[config.mk]
export PLATFORM = asap7
export DESIGN_NAME = mac_accum_writeback
export DESIGN_NICKNAME = d
export VERILOG_FILES = /design/src/rtl/mac_accum_writeback.sv
export SDC_FILE = /design/constraint.sdc
export NUM_CORES = 1
export LEC_CHECK = 0
export BUFFER_PORTS_ARGS = -buffer_cell BUFx2_ASAP7_75t_R
export CAP_MARGIN = 20
export CORE_AREA = 1.5 1.5 23.2 23.4
export CORNER = BC
export CTS_CLUSTER_SIZE = 30
export DETAILED_ROUTE_END_ITERATION = 12
export DIE_AREA = 0 0 24.7 24.9
export REMOVE_ABC_BUFFERS = 1
export SYNTH_ARGS = -nofsm -noshare
export SYNTH_HDL_FRONTEND = slang
export SYNTH_SLANG_ARGS = --single-unit
[constraint.sdc]
# times in ps, capacitances in fF
create_clock -name clk -period 380 [get_ports clk]
set_input_delay 95 -clock clk [delete_from_list [all_inputs] [get_ports clk]]
set_output_delay 95 -clock clk [all_outputs]
set_load 5 [all_outputs]
[src/rtl/mac_accum_writeback.sv]
// Accumulates K consecutive products into each C(M x N) element and writes it to result memory.
// Optional build macro MAC_ACCUM_ELEM_COUNT_EN adds the elem_count output (writes since last start).
//
// state | meaning
// IDLE  | waiting for start; any product_valid here is a protocol error
// ACCUM | consuming products, one result write per K accepted products
// DONE  | one-cycle completion pulse (coincides with the final write), then IDLE
module mac_accum_writeback #(
   parameter int M                        = 2,
   parameter int K                        = 2,
   parameter int N                        = 2,
   parameter int DATA_WIDTH_INIT_MATRIX   = 32,
   parameter int DATA_WIDTH_RESULT_MATRIX = DATA_WIDTH_INIT_MATRIX*2 + $clog2(K)
) (
   input  logic                                clk,
   input  logic                                resetn,
   input  logic                                start,
   input  logic [2*DATA_WIDTH_INIT_MATRIX-1:0] product_in,
   input  logic                                product_valid,
   output logic [$clog2(M)-1:0]                c_row_addr,
   output logic [$clog2(N)-1:0]                c_col_addr,
   output logic [DATA_WIDTH_RESULT_MATRIX-1:0] c_wr_data,
   output logic                                c_we,
   output logic                                busy,
   output logic                                done,
`ifdef MAC_ACCUM_ELEM_COUNT_EN
   output logic [$clog2(M*N+1)-1:0]            elem_count,
`endif
   output logic                                err_protocol
);

   localparam int RW  = DATA_WIDTH_RESULT_MATRIX;
   localparam int KW  = $clog2(K);
   localparam int RAW = $clog2(M);
   localparam int CAW = $clog2(N);

   localparam logic [KW-1:0]  K_LAST   = KW'(K-1);
   localparam logic [RAW-1:0] ROW_LAST = RAW'(M-1);
   localparam logic [CAW-1:0] COL_LAST = CAW'(N-1);

   typedef enum logic [1:0] {
      IDLE  = 2'd0,
      ACCUM = 2'd1,
      DONE  = 2'd2
   } state_t;

   state_t           r_state;
   state_t           w_state_nxt;
   logic             w_start_acc;

   logic [RW-1:0]    r_acc;
   logic [KW-1:0]    r_k_cnt;
   logic [RAW-1:0]   r_row_cnt;
   logic [CAW-1:0]   r_col_cnt;

   logic [RAW-1:0]   r_c_row_addr;
   logic [CAW-1:0]   r_c_col_addr;
   logic [RW-1:0]    r_c_wr_data;
   logic             r_c_we;
   logic             r_err_protocol;

   logic             w_take;
   logic             w_k_last;
   logic             w_elem_done;
   logic             w_last_elem;
   logic [RW-1:0]    w_sum;

   assign w_take      = (r_state == ACCUM) && product_valid;
   assign w_k_last    = (r_k_cnt == K_LAST);
   assign w_elem_done = w_take && w_k_last;
   assign w_last_elem = w_elem_done && (r_row_cnt == ROW_LAST) && (r_col_cnt == COL_LAST);
   assign w_sum       = r_acc + RW'(product_in);

   always_ff @(posedge clk or negedge resetn) begin
      if (!resetn) begin
         r_state <= IDLE;
      end else begin
         r_state <= w_state_nxt;
      end
   end

   always_comb begin
      w_state_nxt = r_state;
      w_start_acc = 1'b0;
      case (r_state)
         IDLE: begin
            if (start) begin
               w_state_nxt = ACCUM;
               w_start_acc = 1'b1;
            end
         end
         ACCUM: begin
            if (w_last_elem) begin
               w_state_nxt = DONE;
            end
         end
         DONE: begin
            w_state_nxt = IDLE;
         end
         default: begin
            w_state_nxt = IDLE;
         end
      endcase
   end

   // Element accumulation and write-back; write fields hold between completions.
   always_ff @(posedge clk or negedge resetn) begin
      if (!resetn) begin
         r_acc        <= '0;
         r_k_cnt      <= '0;
         r_row_cnt    <= '0;
         r_col_cnt    <= '0;
         r_c_row_addr <= '0;
         r_c_col_addr <= '0;
         r_c_wr_data  <= '0;
         r_c_we       <= 1'b0;
      end else begin
         r_c_we <= w_elem_done;
         if (w_start_acc) begin
            r_acc     <= '0;
            r_k_cnt   <= '0;
            r_row_cnt <= '0;
            r_col_cnt <= '0;
         end else if (w_take) begin
            if (w_k_last) begin
               r_c_wr_data  <= w_sum;
               r_c_row_addr <= r_row_cnt;
               r_c_col_addr <= r_col_cnt;
               r_acc        <= '0;
               r_k_cnt      <= '0;
               if (r_col_cnt == COL_LAST) begin
                  r_col_cnt <= '0;
                  r_row_cnt <= (r_row_cnt == ROW_LAST) ? '0 : r_row_cnt + 1'b1;
               end else begin
                  r_col_cnt <= r_col_cnt + 1'b1;
               end
            end else begin
               r_acc   <= w_sum;
               r_k_cnt <= r_k_cnt + 1'b1;
            end
         end
      end
   end

   // A product outside ACCUM is flagged even in the cycle that start clears the flag.
   always_ff @(posedge clk or negedge resetn) begin
      if (!resetn) begin
         r_err_protocol <= 1'b0;
      end else if (product_valid && (r_state != ACCUM)) begin
         r_err_protocol <= 1'b1;
      end else if (w_start_acc) begin
         r_err_protocol <= 1'b0;
      end
   end

`ifdef MAC_ACCUM_ELEM_COUNT_EN
   logic [$clog2(M*N+1)-1:0] r_elem_count;

   always_ff @(posedge clk or negedge resetn) begin
      if (!resetn) begin
         r_elem_count <= '0;
      end else if (w_start_acc) begin
         r_elem_count <= '0;
      end else if (w_elem_done) begin
         r_elem_count <= r_elem_count + 1'b1;
      end
   end

   assign elem_count = r_elem_count;
`endif

   assign c_row_addr   = r_c_row_addr;
   assign c_col_addr   = r_c_col_addr;
   assign c_wr_data    = r_c_wr_data;
   assign c_we         = r_c_we;
   assign busy         = (r_state == ACCUM);
   assign done         = (r_state == DONE);
   assign err_protocol = r_err_protocol;

endmodule

# Word level (Yosys, flattened, before mapping)
# Index checks and enable logic that the tools add are counted.
# classes
addsub	4
eq_ne	5
mux	22
bitwise	1
reduce_logical	14
# op_table
operator	n
two-way mux 65 bit	3
adder 65 x 64 -> 65 bit	1
two-way mux 1 bit	16
nonzero test 2 bit	4
AND reduction 3 bit	2
logical AND 1 bit	5
two-way mux 2 bit	2
!= test 2 x 1 -> 1 bit, second input constant	2
case mux 2 bit (2 select lines)	1
AND reduction 2 bit	2
adder 1 bit, second input constant	3
== test 2 x 1 -> 1 bit, second input constant	1
== test 2 bit, second input constant	1
logical NOT 2 bit	1
!= test 2 bit, second input constant	1
inverter 1 bit	1
# totals
reg_bits	139
out_inout_bits	71

# Logic depth before layout (Yosys ltp)
# Gate-level depths: netlist (run 1).
# depth
ltp_word	7
ltp_mapped	12

# Worst setup path after synthesis (run 1)
# Ideal clock, no wire load.
# synth_timing
path_type	in2reg
startpoint	in product_in[0]
endpoint	reg r_acc[58]
setup_time_ps	15.3
arrival_ps	323.9
slack_ps	40.8
path_stages	11
cell_sequence	AND2x2 > FAx1 > INVx1 > OA211x2 > OA31x2 > OA33x2 > NAND2x1 > AO31x2 > NAND2x1 > OR5x1 > NAND3x1
# synth_via
elab_chain_cells	4
# synth_lines
item	line_no	rtl
start, declared	18	input logic [2*DATA_WIDTH_INIT_MATRIX-1:0] product_in,
adder 65 x 64 -> 65 bit	72	assign w_sum = r_acc + RW'(product_in);
two-way mux 65 bit	125	if (w_k_last) begin
two-way mux 65 bit	124	end else if (w_take) begin
two-way mux 65 bit	119	if (w_start_acc) begin
end signal, assigned	138	r_acc <= w_sum;
end, declared	51	logic [RW-1:0] r_acc;
# No other way between the ends. The select of a mux whose other input is x is not followed.
# A chain may end at the register's enable or synchronous reset.

# Worst setup path after layout (run 1)
# layout_timing
startpoint	reg r_acc[0]
endpoint	reg r_acc[58]
# layout_via
elab_chain_cells	4
# layout_lines
item	line_no
adder 65 x 64 -> 65 bit	72
two-way mux 65 bit	125
two-way mux 65 bit	124
two-way mux 65 bit	119
# No other way between the ends. The select of a mux whose other input is x is not followed.

==> results of run 1 <==
power by group:
| part | switching [mW] | internal, mW |
|---|---|---|
| clock | 0.302 | 0.461 |
| combinational | 1.73 | 1.53 |
| sequential | 0.150 | 0.873 |
cells by family after synthesis:
group | synth area share [%]
and+or+nand+nor | 26.9
adders and majority gates | 1.24
AOI/OAI and AO/OA | 27.4
xor gates and xnor gates | 10.5
other | 0.0236
buffers and inverters | 5.48
DFF | 28.4
per-layer routing:
layer / vias to the layer above / wire [um] / part of all wire [%]
M1: 5560 / - / -
M2: 8459 / 1970 / 37
M3: 880 / 2670 / 50
M4: 147 / 476 / 8.9
M5: 4 / 202 / 3.8
M6: 0 / 0 / 0
M7: - / 0 / 0
sequential cells by signal (all words and copies together), names as in the netlist:
signal / flops
c_wr_data: 65
r_acc: 65
r_state: 2
c_col_addr: 1
c_row_addr: 1
c_we: 1
err_protocol: 1
r_col_cnt: 1
r_k_cnt: 1
r_row_cnt: 1
per-stage QoR:
step / total power [mW] / worst slack [ps]
finish: 5.04 / 42.9
global route: 5.21 / 36.7
global placement: 4.27 / 9.83
floorplan: 3.70 / -310
detailed placement: 4.28 / 8.42
CTS: 5.06 / 47.2
how the worst max path moves through the flow:
stage	start	end	slack (ps)	depth (start not counted)
2_1_floorplan	product_valid	c_wr_data[64]$_DFFE_PN0P_	-310	7
3_3_place_gp	product_in[0]	r_acc[58]$_DFFE_PN0P_	10	12
3_5_place_dp	product_in[0]	r_acc[58]$_DFFE_PN0P_	8	12
4_1_cts	r_acc[0]$_DFFE_PN0P_	r_acc[58]$_DFFE_PN0P_	47	12
5_1_grt	r_acc[0]$_DFFE_PN0P_	r_acc[58]$_DFFE_PN0P_	37	12
6_report	r_acc[0]$_DFFE_PN0P_	r_acc[58]$_DFFE_PN0P_	43	12
Yosys cell counts (10+ instances only):
| cell type | instances | area [um^2] |
|---|---|---|
| OAI21x1 | 18 | 2.10 |
| XNOR2x2 | 98 | 15.7 |
| OA211x2 | 48 | 5.60 |
| NOR3x1 | 12 | 1.92 |
| AOI21x1 | 25 | 2.92 |
| OA31x2 | 10 | 2.19 |
| MAJx2 | 16 | 2.10 |
| INVx1 | 164 | 7.17 |
| AO32x1 | 42 | 4.90 |
| AO22x1 | 12 | 1.57 |
| OR4x1 | 11 | 1.12 |
| BUFx2 | 36 | 2.62 |
| NAND2x1 | 50 | 4.37 |
| AND3x1 | 84 | 7.35 |
| OR3x1 | 45 | 3.94 |
| AND2x2 | 234 | 20.5 |
| AO21x1 | 152 | 13.3 |
| OA21x2 | 51 | 5.21 |
| OR2x2 | 43 | 3.76 |
| AO221x1 | 26 | 3.79 |
| NAND3x1 | 15 | 2.41 |
| NOR2x1 | 16 | 1.40 |
| AND4x1 | 20 | 2.04 |
| DFFASRHQNx1 | 139 | 52.7 |
| XOR2x2 | 24 | 3.85 |
cell type report:
type,instances,area [um^2],share of cell area [%]
Tap cell,160,4.67,2.19
Multi-Input combinational cell,1112,123,57.6
Clock inverter,13,1.65,0.773
Tie cell,139,6.08,2.85
Clock buffer,19,5.77,2.71
Inverter,165,7.28,3.41
Timing Repair Buffer,161,12.4,5.80
Sequential cell,139,52.7,24.7
==> metrics.cfg, run 1 <==
[route]
drc = 0
vias_per_cell = 7.89
wirelength_mm = 5.32
antenna_left = 0
wire_per_inst_um = 2.79
detail_route.first_pass.iterations = 4
drt_iter0_markers = 374
dr_total_vias = 15050

[layout]
n_antenna_cell = 0
fill_cells = 2495
fin_util_pct = 45.6
fin_cells = 1908
drive_gt1_share_pct = 42.8
layout_commonest_cell = AND2x2
final_cell_mix = AND2x2 (234), INVx1 (163), AO21x1 (152)
layout.nets = 1804
area_growth_syn_to_layout_pct = 14.9
final_area_um2 = 213

[cts]
cts_tree = built
clkSlewWorstSetupHoldPaths_ps = 11
postCtsSetupBuffers = 0
clock_path_buffers = 2
cts_buffers = 17
worstSkewPairLatency_ps = 63
clock_sinks = 139
cts_resized = 0
ctsHoldBuffers = 0
root_buffer = BUFx8
h-tree-depth = 4

[placement]
dp_hpwl_mm = 4.22
gp_congestion = 0.584
place_inst = 1876
placed_area_um2 = 206
portBuffers = 138

[worst_setup_path]
crit_family = compound AO/OA/AOI/OAI gates
critPathLaunchType = register
regToRegSetupSlack_ps = 43
crit_slowest_cell = DFFASRHQNx1
crit_chain = INVx1, AND2x2, FAx1, INVx1, OA211x2, OA31x2, OA33x2, NAND2x1, AO31x2, NAND2x1, OR5x1, NAND3x1
crit_fanout = 4
critPathCaptureType = register
worstReg2RegEnd = r_acc[58]$_DFFE_PN0P_
slowest_delay_ps = 48
path_buf_inv = 2
critPathKind = register to register
rr_startpoint = r_acc[0]$_DFFE_PN0P_
required_ps = 424
reg2regPathDepth = 12
arrival_ps = 381

[die]
start_util_pct = 39.7
die_h_um = 24.9
ios = 139
fp-row-count = 80
die_w_um = 24.7
core_area_um2 = 468
die_area_um2 = 615

[synthesis]
yosysWarnings = 1
synth_seq_area_share_pct = 28.4
netlist_area_um2 = 186
syn_avg_cell_area_um2 = 0.127
ys_async_sr_fraction_pct = 100
ys_seq_elements = 139
synth_cells = 1456
ys_types = 45
synthFlopType = DFFASRHQNx1

[flow_run]
maxCapViolCount = 0

[global_route]
m4_usage_pct = 3.16
grtUsageTotal_pct = 10.3
grt_use_m2_pct = 22.3
m3_usage_pct = 21.9
busiest_layer = M2
grt_pass1_wl_mm = 7.86
grt_pass1_vias = 13563
grt_max_degree = 52
grt-ovfl-total = 0

[timing]
finalCritPeriodShare_pct = 88.7
finalSetupTns_ps = 0
rsz0062_at_grt = no
setup_violations = 0
whs_ps = 41.0
max_freq_ghz = 2.97
period_minus_slack_ps = 337
maxSlewHeadroom_pct = 34.9
slew_violations = 0
final-hold-violation-count = 0
clock_skew_ps = 6.78
tightest_slew_ps = 208

[worst_hold_path]
hold_depth = 1
worstHoldStart = r_acc[1]$_DFFE_PN0P_
hold-path-endpoint = r_acc[1]$_DFFE_PN0P_
min_path_type = register to register

[pwr]
vdd_drop_max_mv = 8.31
leakagePower_nw = 129
p_per_area_mw_per_mm2 = 23600

[outcome]
status = completed

Note: power is estimated with default switching activity, not from simulation.
==> inputs of run 2 (changes only) <==
- CORE_AREA: 1.5 1.5 23.2 23.4 -> 1.5 1.5 22.2 24.4
- DIE_AREA: 0 0 24.7 24.9 -> 0 0 23.7 25.9
- SLEW_MARGIN: default -> 20
==> run 2 against run 1 <==
Against the previous run: wire length decreased by 1.5%; sequential share of layout area grew 0.052 points; non-clock buffer count fell by 6; combinational power about the same; register-to-register slack gained 3 ps; largest power group unchanged.
==> metrics.cfg, run 2 (same netlist as run 1, synthesis figures left out) <==
[outcome]
status = completed

[die]
fp-row-count = 84  ; +5.0%
die_h_um = 25.9  ; +4.0%
start_util_pct = 39.6  ; -0.11 points
ios = 139  ; unchanged
die_area_um2 = 614  ; -0.20%
die_w_um = 23.7  ; -4.0%
core_area_um2 = 469  ; +0.29%

[layout]
fin_cells = 1910  ; +0.10%
fin_util_pct = 45.4  ; -0.23 points
layout_commonest_cell = AND2x2
fill_cells = 2480  ; -0.60%
n_antenna_cell = 0  ; unchanged
area_growth_syn_to_layout_pct = 14.7
drive_gt1_share_pct = 42.6  ; -0.20 points
final_cell_mix = AND2x2 (234), INVx1 (163), AO21x1 (152)
layout.nets = 1798  ; -0.33%

[global_route]
m3_usage_pct = 21.5  ; -0.40 points
grt_max_degree = 54  ; +3.8%
busiest_layer = M3
m4_usage_pct = 3.22  ; +0.062 points
grt_pass1_wl_mm = 7.76  ; -1.2%
grtUsageTotal_pct = 10.3  ; -0.087 points
grt_use_m2_pct = 21.5  ; -0.78 points
grt_pass1_vias = 13582  ; +0.14%
grt-ovfl-total = 0  ; unchanged

[placement]
portBuffers = 138  ; unchanged
place_inst = 1878  ; +0.11%
gp_congestion = 0.626  ; +7.2%
pre_cts_ws_ps = 9.25  ; +0.834 ps
dp_hpwl_mm = 4.15  ; -1.8%

[route]
drt_iter0_markers = 375  ; +0.27%
wirelength_mm = 5.25  ; -1.5%
vias_per_cell = 7.81  ; -0.97%
drt-m2-wl_mm = 1.87  ; -5.2%
wl_m4_um = 457  ; -4.0%
detail_route.first_pass.iterations = 4  ; unchanged
wl_m3_mm = 2.68  ; +0.34%
wire_per_inst_um = 2.75  ; -1.6%
dr_total_vias = 14920  ; -0.86%
drc = 0  ; unchanged
antenna_left = 0  ; unchanged

[worst_setup_path]
worstReg2RegEnd = c_wr_data[61]$_DFFE_PN0P_
regToRegSetupSlack_ps = 46  ; +3 ps
required_ps = 424  ; about the same
critPathLaunchType = register
crit_fanout = 41  ; +37
critPathKind = register to register
reg2regPathDepth = 7  ; -5
rr_startpoint = r_k_cnt$_DFFE_PN0P_
arrival_ps = 377  ; -4 ps
critPathCaptureType = register

[worst_hold_path]
worstHoldStart = r_acc[1]$_DFFE_PN0P_
hold_depth = 1  ; unchanged
min_path_type = register to register
hold-path-endpoint = r_acc[1]$_DFFE_PN0P_

[timing]
maxSlewHeadroom_pct = 53.6  ; +19 points
final-hold-violation-count = 0  ; unchanged
max_freq_ghz = 3.00  ; +1.0%
slew_violations = 0  ; unchanged
finalCritPeriodShare_pct = 87.8  ; -0.89 points
rsz0062_at_grt = no
setup_violations = 0  ; unchanged
layout_setup_ws_ps = 46.3  ; +3.40 ps
tightest_slew_ps = 149  ; -59.8 ps
whs_ps = 39.6  ; -1.38 ps
finalSetupTns_ps = 0  ; unchanged
clock_skew_ps = 8.40  ; +1.62 ps
period_minus_slack_ps = 334  ; -3.40 ps

[pwr]
vdd_drop_max_mv = 6.09  ; -27%
p_per_area_mw_per_mm2 = 23700  ; +0.31%
leakagePower_nw = 129  ; -0.15%

[cts]
cts_tree = built
clock_sinks = 139  ; unchanged
postCtsSetupBuffers = 0  ; unchanged
h-tree-depth = 4  ; unchanged
ctsHoldBuffers = 0  ; unchanged
clkSlewWorstSetupHoldPaths_ps = 10  ; about the same
cts_buffers = 17  ; unchanged
worstSkewPairLatency_ps = 65  ; about the same
clock_path_buffers = 2  ; unchanged
cts_resized = 0  ; unchanged
root_buffer = BUFx8

[flow_run]
maxCapViolCount = 0  ; unchanged

==> run 2: changes by cell type in the layout (fill, tap and decap cells not counted), sizes merged <==
cell / before / now
BUF: 180 / 177
CKINVDC: 2 / 0
INV: 176 / 175
==> run 2: power breakdown <==
part	switching (mW)	total [mW]	internal [mW]
Clock	0.285	0.780	0.495
Combinational	1.72	3.24	1.52
Sequential	0.154	1.03	0.873
==> run 2: worst max-delay path by stage <==
stage / startpoint / end / slack [ps] / cells after the start
finish: r_k_cnt$_DFFE_PN0P_ / c_wr_data[61]$_DFFE_PN0P_ / 46 / 7
floorplan: product_valid / c_wr_data[64]$_DFFE_PN0P_ / -310 / 7
detailed placement: product_in[0] / r_acc[58]$_DFFE_PN0P_ / 9 / 12
global placement: product_in[0] / r_acc[58]$_DFFE_PN0P_ / 13 / 12
global route: r_acc[0]$_DFFE_PN0P_ / c_wr_data[42]$_DFFE_PN0P_ / 40 / 12
CTS: r_acc[0]$_DFFE_PN0P_ / c_wr_data[54]$_DFFE_PN0P_ / 50 / 12
==> run 2: final cells by class <==
cell class              count  area (um^2)  share of cell area [%]
clock buffers              22         6.31                    2.97
clock inverters            10        0.948                   0.445
inverters                 165         7.28                    3.42
multi-input cells        1112          123                    57.7
flip-flops and latches    139         52.7                    24.8
well taps                 168         4.90                    2.30
tie cells                 139         6.08                    2.86
repair buffers            155         11.9                    5.57
==> run 2: critical path, stage by stage, from the launching register on <==
cell         delay, ps
DFFASRHQNx1         79
INVx1               63
NAND2x2             52
INVx2               16
BUFx6f              25
NAND3x1             17
OA211x2             20
OA211x2             19
==> run 2: routing by layer <==
layer	share of wire (%)	vias up
M7	0	-
M6	0	0
M5	4.5	0
M4	8.7	141
M3	51	792
M2	36	8439
M1	-	5548
==> run 2: per-stage QoR <==
step	cell area (um^2)	power (mW)
final	213	5.05
after global routing	213	5.22
after CTS	213	5.06
after detailed placement	206	4.27
after global placement	206	4.26
after floorplan	189	3.70
==> inputs of run 3 (changes only) <==
- CTS_BUF_LIST: default -> BUFx4_ASAP7_75t_R
- MAX_ROUTING_LAYER: default -> M5
- REMOVE_ABC_BUFFERS: 1 -> default
==> run 3 against run 2 <==
Against the previous run: hold slack got worse by 0.58 ps; setup slack got worse by 0.56 ps; largest power group unchanged; core utilization shrank 0.92 points; clock-buffer cell count is 5 lower; critical path depth is 5 higher; sequential power about the same; clock power down 55%; combinational power is essentially flat; global-route usage increased by 3.1 points; sequential share of layout area grew 0.51 points; non-clock buffer count is 3 higher; first-iteration DRC count is 10% higher.
==> metrics.cfg, run 3 (same netlist as run 1, synthesis figures left out) <==
[outcome]
status = completed

[worst_setup_path]
required_ps = 428  ; +4 ps
crit_slowest_cell = DFFASRHQNx1
crit_fanout = 4  ; -90%
slowest_delay_ps = 50  ; -29 ps
critPathCaptureType = register
crit_chain = INVx1, AND2x2, FAx1, INVx1, OA211x2, OA31x2, OA33x2, NAND2x1, AO31x2, NAND2x1, OR5x1, NAND3x1
arrival_ps = 382  ; +5 ps
critPathLaunchType = register
critPathKind = register to register

[placement]
dp_hpwl_mm = 4.07  ; -1.9%
gp_congestion = 0.665  ; +6.3%
portBuffers = 138  ; unchanged

[layout]
area_growth_syn_to_layout_pct = 12.3
n_antenna_cell = 0  ; unchanged
fin_util_pct = 44.4  ; -0.92 points
final_cell_mix = AND2x2 (234), INVx1 (163), AO21x1 (152)
seqCellArea_um2 = 52.7  ; unchanged
fill_cells = 2499  ; +0.77%
layout.nets = 1801  ; +0.17%
layout_commonest_cell = AND2x2
multiInputGateArea_um2 = 123  ; unchanged
drive_gt1_share_pct = 42.7  ; +0.066 points

[die]
ios = 139  ; unchanged
fp-row-count = 84  ; unchanged
core_area_um2 = 469  ; unchanged
die_area_um2 = 614  ; unchanged
die_w_um = 23.7  ; unchanged
start_util_pct = 39.6  ; unchanged
die_h_um = 25.9  ; unchanged

[route]
drt_iter0_markers = 413  ; +10%
detail_route.first_pass.iterations = 6  ; +2
wire_per_inst_um = 2.74  ; about the same
dr.max_layer_used = M5
wirelength_mm = 5.25  ; about the same
vias_per_cell = 7.88  ; +0.91%
drc = 0  ; unchanged
wl_m4_um = 497  ; +8.8%
wl_m3_mm = 2.57  ; -4.2%
antenna_left = 0  ; unchanged
dr_total_vias = 15071  ; +1.0%
drt-m2-wl_mm = 1.98  ; +6.1%

[pwr]
vdd_drop_max_mv = 5.66  ; -7.1%
leakagePower_nw = 124  ; -3.8%
p_per_area_mw_per_mm2 = 22200  ; -6.6%

[timing]
setup_violations = 0  ; unchanged
rsz0062_at_grt = no
slew_violations = 0  ; unchanged
finalSetupTns_ps = 0  ; unchanged
final-hold-violation-count = 0  ; unchanged
tightest_slew_ps = 171  ; +22.5 ps
maxSlewHeadroom_pct = 46.5  ; -7.0 points
whs_ps = 39.0  ; -0.585 ps
finalCritPeriodShare_pct = 88.0  ; +0.15 points
period_minus_slack_ps = 334  ; +0.563 ps
max_freq_ghz = 2.99  ; -0.17%
clock_skew_ps = 6.69  ; -1.71 ps

[cts]
postCtsSetupBuffers = 0  ; unchanged
ctsHoldBuffers = 0  ; unchanged
cts_tree = built
cts_buffers = 17  ; unchanged
clock_path_buffers = 2  ; unchanged
root_buffer = BUFx4
h-tree-depth = 4  ; unchanged
clkSlewWorstSetupHoldPaths_ps = 20  ; +10 ps
clock_sinks = 139  ; unchanged
worstSkewPairLatency_ps = 65  ; about the same
cts_resized = 0  ; unchanged

[global_route]
grt_max_degree = 78  ; +44%
grt-ovfl-total = 0  ; unchanged
grt_pass1_wl_mm = 7.80  ; +0.49%
grtUsageTotal_pct = 13.3  ; +3.1 points
grt_pass1_vias = 13457  ; -0.92%

[worst_hold_path]
min_path_type = register to register

[flow_run]
maxCapViolCount = 0  ; unchanged

## run 3: cell count changes in the layout (fill, tap and decap cells not counted)
| cell | change |
|---|---|
| BUFx3 | +4 |
| BUFx12 | -4 |
| BUFx16f | -16 |
| INVx3 | +3 |
| BUFx6f | -1 |
| BUFx2 | -1 |
| BUFx8 | -1 |
| BUFx4 | +17 |
| INVx2 | +6 |
| INVx5 | -5 |
## run 3: power breakdown
part | switching, mW | total, mW | internal (mW)
Sequential | 0.144 | 1.01 | 0.868
Clock | 0.227 | 0.351 | 0.123
Combinational | 1.73 | 3.26 | 1.53
Total | 2.10 | 4.62 | 2.52
## run 3: metal layers
metal  global-route usage, %  vias to the layer above
M2                      23.0                     8458
M3                      20.8                      933
M5                      2.99                        0
M1                         -                     5553
M4                      3.27                      127
M6                         -                        0
M7                         -                        -
## run 3: critical path, delay by kind of cell, from the launching register on
family,cells,cell delay (ps)
compound gates,4,114
fa+ha+maj,1,21
buf+inv,2,27
flops,1,50
simple gates,5,103
## run 3: path summary, 6_finish.rpt
check | startpoint | endpoint | slack, ps | depth (start not counted)
max in group asynchronous | resetn | r_acc[8]$_DFFE_PN0P_ | 252 | 2
worst min register to register | r_acc[1]$_DFFE_PN0P_ | r_acc[1]$_DFFE_PN0P_ | 39 | 1
min in group asynchronous | resetn | c_col_addr$_DFFE_PN0P_ | 39 | 1
worst max-delay path | r_acc[0]$_DFFE_PN0P_ | r_acc[58]$_DFFE_PN0P_ | 46 | 12
worst max register to register | r_acc[0]$_DFFE_PN0P_ | r_acc[58]$_DFFE_PN0P_ | 46 | 12
worst min-delay path | r_acc[1]$_DFFE_PN0P_ | r_acc[1]$_DFFE_PN0P_ | 39 | 1
## run 3: layout make-up
type	instances	share of cell area, %
tap	168	2.35
multi-input combinational	1112	58.9
timing repair buffer	158	5.78
tie	139	2.92
clock inverter	14	0.483
inverter	165	3.49
sequential	139	25.3
clock buffer	17	0.832
## run 3: per-stage QoR
stage | worst slack (ps) | area (um^2) | power [mW] | cells
floorplan | 40.8 | 192 | 3.73 | 1594
global placement | 10.8 | 206 | 4.26 | 1881
detailed placement | 9.46 | 206 | 4.27 | 1881
CTS | 47.6 | 208 | 4.63 | 1912
global route | 36.9 | 208 | 4.79 | 1912
finish | 45.7 | 208 | 4.62 | 1912
